File: config.mk
export PLATFORM = ihp-sg13g2
export DESIGN_NAME = alu_design
export DESIGN_NICKNAME = d
export VERILOG_FILES = /design/src/rtl/alu_design.sv
export SDC_FILE = /design/constraint.sdc
export NUM_CORES = 1
export LEC_CHECK = 0
export BUFFER_PORTS_ARGS = -buffer_cell sg13g2_buf_2
export CORE_MARGIN = 20
export CORE_UTILIZATION = 60
export CTS_CLUSTER_DIAMETER = 200
export DETAILED_ROUTE_END_ITERATION = 10
export PLACE_DENSITY = 0.91
export SLEW_MARGIN = 0
export SYNTH_ARGS = -nofsm -noshare
export SYNTH_HDL_FRONTEND = slang
export SYNTH_SLANG_ARGS = --single-unit
File: constraint.sdc
create_clock -name clk -period 2.3 [get_ports clk]
set_clock_uncertainty 0.1 [all_clocks]
set_input_delay 0.115 -clock clk [delete_from_list [all_inputs] [get_ports clk]]
set_output_delay 0.115 -clock clk [all_outputs]
set_load 0.02 [all_outputs]
File: src/rtl/alu_design.sv
// Registered DATA_WIDTH-bit, 8-operation ALU with carry/zero/overflow flags and one cycle of latency.
// Optional build macro ALU_SAT_EN: ADD/SUB saturate on signed overflow instead of wrapping.
module alu_design #(
  parameter int DATA_WIDTH = 16
) (
  input  logic                  clk,
  input  logic                  reset,
  input  logic [DATA_WIDTH-1:0] a,
  input  logic [DATA_WIDTH-1:0] b,
  input  logic [2:0]            sel,
  input  logic                  in_valid,
  output logic [DATA_WIDTH-1:0] out,
  output logic                  out_valid,
  output logic                  carry,
  output logic                  zero,
  output logic                  ovf
);

  localparam int W = DATA_WIDTH;

  typedef enum logic [2:0] {
    OP_ADD = 3'b000,
    OP_SUB = 3'b001,
    OP_AND = 3'b010,
    OP_OR  = 3'b011,
    OP_XOR = 3'b100,
    OP_NOT = 3'b101,
    OP_SHL = 3'b110,
    OP_SHR = 3'b111
  } op_e;

  op_e          w_op;
  logic [3:0]   w_shamt;
  logic [W:0]   w_sum;
  logic [W:0]   w_diff;
  logic [W:0]   w_shl;
  logic [W:0]   w_shr;
  logic         w_add_ovf;
  logic         w_sub_ovf;
  logic [W-1:0] w_res;
  logic         w_carry;
  logic         w_ovf;

  logic [W-1:0] r_out;
  logic         r_valid;
  logic         r_carry;
  logic         r_zero;
  logic         r_ovf;

  assign w_op    = op_e'(sel);
  assign w_shamt = b[3:0];

  // Bit W of the widened sum is the carry; bit W of the widened difference is the borrow.
  assign w_sum  = {1'b0, a} + {1'b0, b};
  assign w_diff = {1'b0, a} - {1'b0, b};

  // The extra guard bit catches the last bit shifted out; it stays 0 for a zero shift.
  assign w_shl = {1'b0, a} << w_shamt;
  assign w_shr = {a, 1'b0} >> w_shamt;

  assign w_add_ovf = (a[W-1] == b[W-1]) && (w_sum[W-1]  != a[W-1]);
  assign w_sub_ovf = (a[W-1] != b[W-1]) && (w_diff[W-1] != a[W-1]);

`ifdef ALU_SAT_EN
  // A wrapped result with its sign bit set means the true result was positive, and vice versa.
  function automatic logic [W-1:0] saturate(input logic [W-1:0] res, input logic overflow);
    if (!overflow)
      saturate = res;
    else if (res[W-1])
      saturate = {1'b0, {(W-1){1'b1}}};
    else
      saturate = {1'b1, {(W-1){1'b0}}};
  endfunction
`else
  function automatic logic [W-1:0] saturate(input logic [W-1:0] res, input logic overflow);
    saturate = overflow ? res : res;
  endfunction
`endif

  // NOTE: every signal written here gets a default first, so no path leaves it unassigned and no latch is inferred.
  always_comb begin
    w_res   = '0;
    w_carry = 1'b0;
    w_ovf   = 1'b0;
    case (w_op)
      OP_ADD: begin
        w_res   = saturate(w_sum[W-1:0], w_add_ovf);
        w_carry = w_sum[W];
        w_ovf   = w_add_ovf;
      end
      OP_SUB: begin
        w_res   = saturate(w_diff[W-1:0], w_sub_ovf);
        w_carry = w_diff[W];
        w_ovf   = w_sub_ovf;
      end
      OP_AND: w_res = a & b;
      OP_OR:  w_res = a | b;
      OP_XOR: w_res = a ^ b;
      OP_NOT: w_res = ~a;
      OP_SHL: begin
        w_res   = w_shl[W-1:0];
        w_carry = w_shl[W];
      end
      OP_SHR: begin
        w_res   = w_shr[W:1];
        w_carry = w_shr[0];
      end
    endcase
  end

  // NOTE: sequential state uses non-blocking assignments so every register samples pre-edge values.
  always_ff @(posedge clk or negedge reset) begin
    if (!reset) begin
      r_out   <= '0;
      r_valid <= 1'b0;
      r_carry <= 1'b0;
      r_zero  <= 1'b0;
      r_ovf   <= 1'b0;
    end else begin
      r_valid <= in_valid;
      if (in_valid) begin
        r_out   <= w_res;
        r_carry <= w_carry;
        r_zero  <= (w_res == '0);
        r_ovf   <= w_ovf;
      end
    end
  end

  assign out       = r_out;
  assign out_valid = r_valid;
  assign carry     = r_carry;
  assign zero      = r_zero;
  assign ovf       = r_ovf;

endmodule

==> results of run 1 <==
sequential cells by signal (all words and copies together) (netlist names):
name / flops
carry: 1
out: 16
out_valid: 1
ovf: 1
zero: 1
cell type report:
cell class	count	area (um2)
clock buffer	5	72.6
fill	755	4610
inverter	25	136
multi-input combinational	638	6860
sequential	20	980
timing repair buffer	175	1400
per-layer routing:
metal	global-route usage, %	routed length [um]	vias to the layer above
Metal1	-	-	2949
Metal2	31.3	10400	2860
Metal3	17.9	10100	595
Metal4	1.51	3430	24
Metal5	0	143	-
cells in the final DEF, fill, tap and decap left out, types with 20 or more instances in the layout:
cell type,Yosys,routed
buf_1,60,113
nor2_1,90,90
o21ai_1,64,64
a21oi_1,63,63
buf_2,23,60
nand2_1,59,59
mux2_1,56,56
nand3_1,42,42
nor2b_1,32,32
a221oi_1,31,31
inv_1,25,25
nand2b_1,25,25
and2_1,24,24
a22oi_1,24,24
nor3_1,24,24
dfrbpq_1,20,20
path summary, 6_finish.rpt:
path | to | slack, ns | cells past startpoint
setup / recovery | zero | 0.05 | 16
hold / removal | out[1] | 0.07 | 1
setup reg to reg | zero | 1.72 | 2
hold reg to reg | out[2] | 0.20 | 2
max in group asynchronous | out[9] | 1.53 | 3
min in group clk | carry | 0.17 | 4
Yosys cell counts (all sizes together):
| cell | number |
|---|---|
| or3 | 5 |
| nor3 | 25 |
| a221oi | 31 |
| a21o | 7 |
| mux2 | 56 |
| buf | 88 |
| o21ai | 64 |
| nor2b | 34 |
| nand3 | 42 |
| nor2 | 90 |
| nor4 | 11 |
| or4 | 1 |
| dfrbpq | 20 |
| a21oi | 64 |
| and3 | 5 |
| nand3b | 2 |
| or2 | 15 |
| nand2b | 25 |
| nand2 | 59 |
| nand4 | 15 |
| inv | 25 |
| mux4 | 11 |
| and4 | 6 |
| and2 | 24 |
| a22oi | 24 |
| xnor2 | 14 |
| xor2 | 8 |
cells by family after synthesis:
kind of cell / count (synthesis) / share of synthesized area [%]
DFF: 20 / 11.3
muxes: 67 / 16.5
AOI/OAI and AO/OA: 190 / 22.6
and+or+nand+nor: 359 / 36.1
xor gates and xnor gates: 22 / 3.67
buffers and inverters: 113 / 9.90
report_power, final:
group | switching (mW) | internal (mW) | total (mW)
clock network | 0.0688 | 0.0797 | 0.149
registers | 0.0156 | 0.519 | 0.535
logic | 0.453 | 0.312 | 0.766
total | 0.538 | 0.911 | 1.45
critical path: cells and delay by family:
kind | cells | cell delay, ns
buffers and inverters | 5 | 0.60
multiplexers | 3 | 0.46
AO/OA/AOI/OAI | 2 | 0.21
AND/OR/NAND/NOR | 6 | 0.83
stage by stage:
step / std cells / setup WS, ns / setup TNS, ns
after floorplan: 771 / 0.304 / 0
after global placement: 858 / 0.0125 / 0
after detailed placement: 858 / -0.0578 / -0.0578
after CTS: 863 / 0.129 / 0
after global routing: 863 / 0.00784 / 0
final: 863 / 0.0536 / 0
==> metrics.md, run 1 <==
| Metric | Value |
|---|---|
| Class of the worst hold path | `in2async` |
| Vias per std cell | `7.45` |
| Synth top area share | `11.7%` |
| DP HPWL | `around 20,000 um` |
| Crit-path max FO | `7` |
| Total core area | `0.0141 mm2` |
| Syn nets | `809` |
| Drt wl/cell | `27.9 um` |
| Synth-to-layout area growth | `8.61%` |
| Worst path slowest cell | `nor3_1` |
| Power Density | `about 150 mW/mm2` |
| Clock Latency Late Sink | `between 0.15 and 0.2 ns` |
| Number of remaining DRC errors | `0` |
| Slew margin rel. | `77.3%` |
| Post-route cell area | `about 0.0095 mm2` |
| 1st-pass router iterations | `5` |
| Post-synthesis sequential area ratio | `between 10% and 20%` |
| NumNets Final | `around 900` |
| Hold slack | `roughly 0.065 ns` |
| Crit path time final | `between 2 and 2.5 ns` |
| Max rail drop VDD | `4.24 mV` |
| Initial DRC count | `783` |
| Post-route ant nets | `0` |
| Startpoint types | `input pin` |
| Reg2reg start | `zero` |
| Crit-path max cell delay | `0.25 ns` |
| Largest net degree at the start of global routing | `9` |
| Number of CTS-inserted buffers | `5` |
| Cts repair resizes | `0` |
| Starting Density | `61.9%` |
| Endpoints failing hold | `0` |
| Root Driver | `buf_4` |
| Synthesized area per cell | `11.3 um2` |
| Final core utilization | `67.2%` |
| Gr ovfl total | `0` |
| CP most frequent cell | `mux2_1` |
| Top post-synthesis cells by area | `mux2_1 12%, dfrbpq_1 11%, nor2_1 7.5%, o21ai_1 6.7%, a21oi_1 6.6%` |
| Post-CTS Hold Buffers | `0` |
| CTS H-tree lvls | `2` |
| Highest clock rate | `445 MHz` |
| PortBufs | `57` |
| Initial antenna violation count | `0` |
| Yosys reg bits | `20` |
| Die area | `around 0.026 mm2` |
| GRT Util Overall | `12.2%` |
| Final Cycle Share | `roughly 98%` |
| CTS Buffer Depth | `2` |
| Leakage Power | `335 nW` |
| DP Area | `0.00938 mm2` |
| Critical path origin | `b[0]` |
| Detailed Route WL | `around 24,000 um` |
| Post-Synthesis Cell Area | `0.00870 mm2` |
| Crit path cell chain | `buf_2 -> buf_1 -> buf_4 -> buf_8 -> buf_2 -> mux2_1 -> mux2_1 -> mux2_1 -> nand2_1 -> o21ai_1 -> nor3_1 -> nand3_1 -> nor3_1 -> nand3_1 -> nor4_1 -> a21o_1` |
| Final GP Congestion | `0.610` |
| Area leader, netlist | `mux2_1` |
| Io pins | `58` |
| N_diodes | `0` |
| Worst path arrival time | `between 2 and 2.5 ns` |
| Synth warn | `1` |
| TritonCTS clock tree | `done` |
| CP Data Required Time | `2.27 ns` |
| Crit Path Class | `in2reg` |
| Die Y | `160 um` |
| CTS clock-pin slew for the worst setup and hold paths | `roughly 0.040 ns` |
| Post-CTS setup buffers | `0` |
| First-pass GRT wire length | `around 38,000 um` |
| Die Span X | `160 um` |
| Pins over their fanout limit | `0` |
| Yosys cell types | `34` |
| Design Power | `1.45 mW` |
| Max Slew Vio Count | `0` |
| Outcome | `finished clean` |
| Row cnt | `31` |
| Tap Count | `0` |
| Share of cells above drive strength 1 | `between 8 and 9%` |
| Setup violators final | `0` |
| Sink Count | `20` |
| Vias | `6,428` |
| Vias in the first global route | `5,851` |
| Max Cap Viol | `0` |
| RSZ-0062 raised after global routing | `false` |
| CP Capture Type | `flop` |
| Worst Tran Pin Value | `0.570 ns` |
| Synthesized instance count | `about 770` |
Power figures use the tool's default switching activity.
==> run 2, diff against run 1 <==
--- a/config.mk
+++ b/config.mk
@@ -10,7 +10,7 @@
 export CORE_UTILIZATION = 60
 export CTS_CLUSTER_DIAMETER = 200
 export DETAILED_ROUTE_END_ITERATION = 10
-export PLACE_DENSITY = 0.91
+export PLACE_DENSITY_LB_ADDON = 0.2
 export SLEW_MARGIN = 0
 export SYNTH_ARGS = -nofsm -noshare
 export SYNTH_HDL_FRONTEND = slang
==> metrics.md, run 2 (synthesized netlist as in run 1, its figures left out) <==
| Metric | Value |
|---|---|
| Max rail drop VDD | `3.03 mV` |
| PortBufs | `57` |
| Vias | `6,336` |
| Max Cap Viol | `0` |
| Die area | `0.0257 mm2` |
| Max Slew Vio Count | `0` |
| N_diodes | `0` |
| Most frequent cells in the layout | `116 x buf_1, 90 x nor2_1, 67 x buf_2` |
| Initial DRC count | `657` |
| Clock Latency Late Sink | `0.18 ns` |
| Final Cycle Share | `93.5%` |
| DP HPWL | `20,400 um` |
| Worst r2r path cells | `2` |
| CP Data Required Time | `2.27 ns` |
| Outcome | `finished clean` |
| Number of remaining DRC errors | `0` |
| Share of cells above drive strength 1 | `8.83%` |
| CTS clock-pin slew for the worst setup and hold paths | `roughly 0.040 ns` |
| Crit path time final | `between 2 and 2.5 ns` |
| RSZ-0062 raised after global routing | `false` |
| Max reg flops | `16` |
| Highest clock rate | `between 400 and 500 MHz` |
| Worst path arrival time | `2.12 ns` |
| CP most frequent cell | `buf_2` |
| Final core utilization | `67.7%` |
| First-pass GRT wire length | `roughly 38,000 um` |
| Initial antenna violation count | `0` |
| Worst path slowest cell | `mux2_1` |
| Die Y | `160 um` |
| Post-CTS setup buffers | `0` |
| Sum Neg Setup Slack | `0 ns` |
| Post-route cell area | `roughly 0.0095 mm2` |
| Number of CTS-inserted buffers | `5` |
| Tap Count | `0` |
| CTS H-tree lvls | `2` |
| Vias in the first global route | `5,806` |
| Io pins | `58` |
| Power Density | `153 mW/mm2` |
| Post-route ant nets | `0` |
| Critical R2R Capture | `zero` |
| Row cnt | `31` |
| Reg-to-reg setup timing slack | `~1.7 ns` |
| Reg2reg start | `zero` |
| Pins over their fanout limit | `0` |
| Final GP Congestion | `0.641` |
| CTS Buffer Depth | `2` |
| Class of the worst hold path | `in2async` |
| Total core area | `between 0.01 and 0.015 mm2` |
| NumNets Final | `912` |
| Design Power | `1.45 mW` |
| Endpoints failing hold | `0` |
| Leading cell type in the layout, fill and taps excluded | `buf_1` |
| Crit-path max FO | `8` |
| Gr ovfl total | `0` |
| CP Capture Type | `flop` |
| Detailed Route WL | `24,000 um` |
| Largest net degree at the start of global routing | `9` |
| Slew margin rel. | `77.0%` |
| Crit path cell chain | `buf_2 -> buf_2 -> buf_2 -> buf_2 -> mux2_1 -> mux2_1 -> mux2_1 -> a221oi_1 -> o21ai_1 -> a221oi_1 -> and4_1 -> nand3_1 -> nor4_1 -> a21o_1` |
| DP Area | `0.00943 mm2` |
| Worst Tran Pin Value | `0.576 ns` |
| Startpoint types | `input pin` |
| Crit Path Class | `in2reg` |
| Crit-path max cell delay | `0.22 ns` |
| 1st-pass router iterations | `5` |
| Die Span X | `160 um` |
| GRT Util Overall | `12.2%` |
| TritonCTS clock tree | `done` |
| Sink Count | `20` |
| Vias per std cell | `7.27` |
| Setup violators final | `0` |
| Starting Density | `61.9%` |
| Leakage Power | `between 300 and 400 nW` |
| Synth-to-layout area growth | `9.34%` |
| Drt wl/cell | `approximately 28 um` |
| Root Driver | `buf_4` |
-- run 2: cell types whose count changed in the layout (fill, tap and decap cells not counted), sizes merged --
cell / previous run / this run
buf: 180 / 188
dlygate4sd3: 0 / 1
-- run 2: how the worst max path moves through the flow --
| stage | end | start | cells past startpoint | slack, ns |
|---|---|---|---|---|
| 2_1_floorplan | zero | b[0] | 12 | 0.30 |
| 3_3_place_gp | zero | b[0] | 15 | 0.01 |
| 3_5_place_dp | zero | b[0] | 14 | -0.06 |
| 4_1_cts | zero | b[0] | 14 | 0.12 |
| 5_1_grt | zero | b[1] | 13 | 0.03 |
| 6_report | zero | b[0] | 14 | 0.15 |
-- run 2: metal layers --
metal | GRT usage (%) | up-vias | wire (um)
Metal5 | 0 | - | 131
Metal4 | 0.914 | 25 | 2680
Metal1 | - | 2970 | -
Metal2 | 31.5 | 2894 | 11000
Metal3 | 18.1 | 447 | 10200
-- run 2: critical path: cells and delay by family --
kind | cells | cell delay, ns
AO/OA/AOI/OAI | 4 | 0.51
AND/OR/NAND/NOR | 3 | 0.47
buffers and inverters | 4 | 0.53
multiplexers | 3 | 0.50
-- run 2: layout make-up --
type                       count  area [um2]
clock buffer                   5        72.6
fill                         770        4550
inverter                      25         136
multi-input combinational    638        6860
sequential                    20         980
timing repair buffer         184        1470
-- run 2: timing repair --
action	4_1_cts	5_1_grt
gates resized for setup	0	1
endpoints found under the setup margin	0	1
endpoints found under the hold margin	1	0
hold buffers	1	0
-- run 2: stage by stage --
stage,setup WS [ns],cells,hold slack [ns]
final,0.149,872,0.0525
after global routing,0.0308,872,0.0615
after CTS,0.125,872,0.0497
after detailed placement,-0.0560,866,0.186
after global placement,0.0123,866,0.179
after floorplan,0.304,771,0.0472
-- run 2: report_power, final --
group	switching, mW	total, mW	internal (mW)
logic	0.452	0.769	0.317
registers	0.0154	0.535	0.519
clock network	0.0687	0.149	0.0797
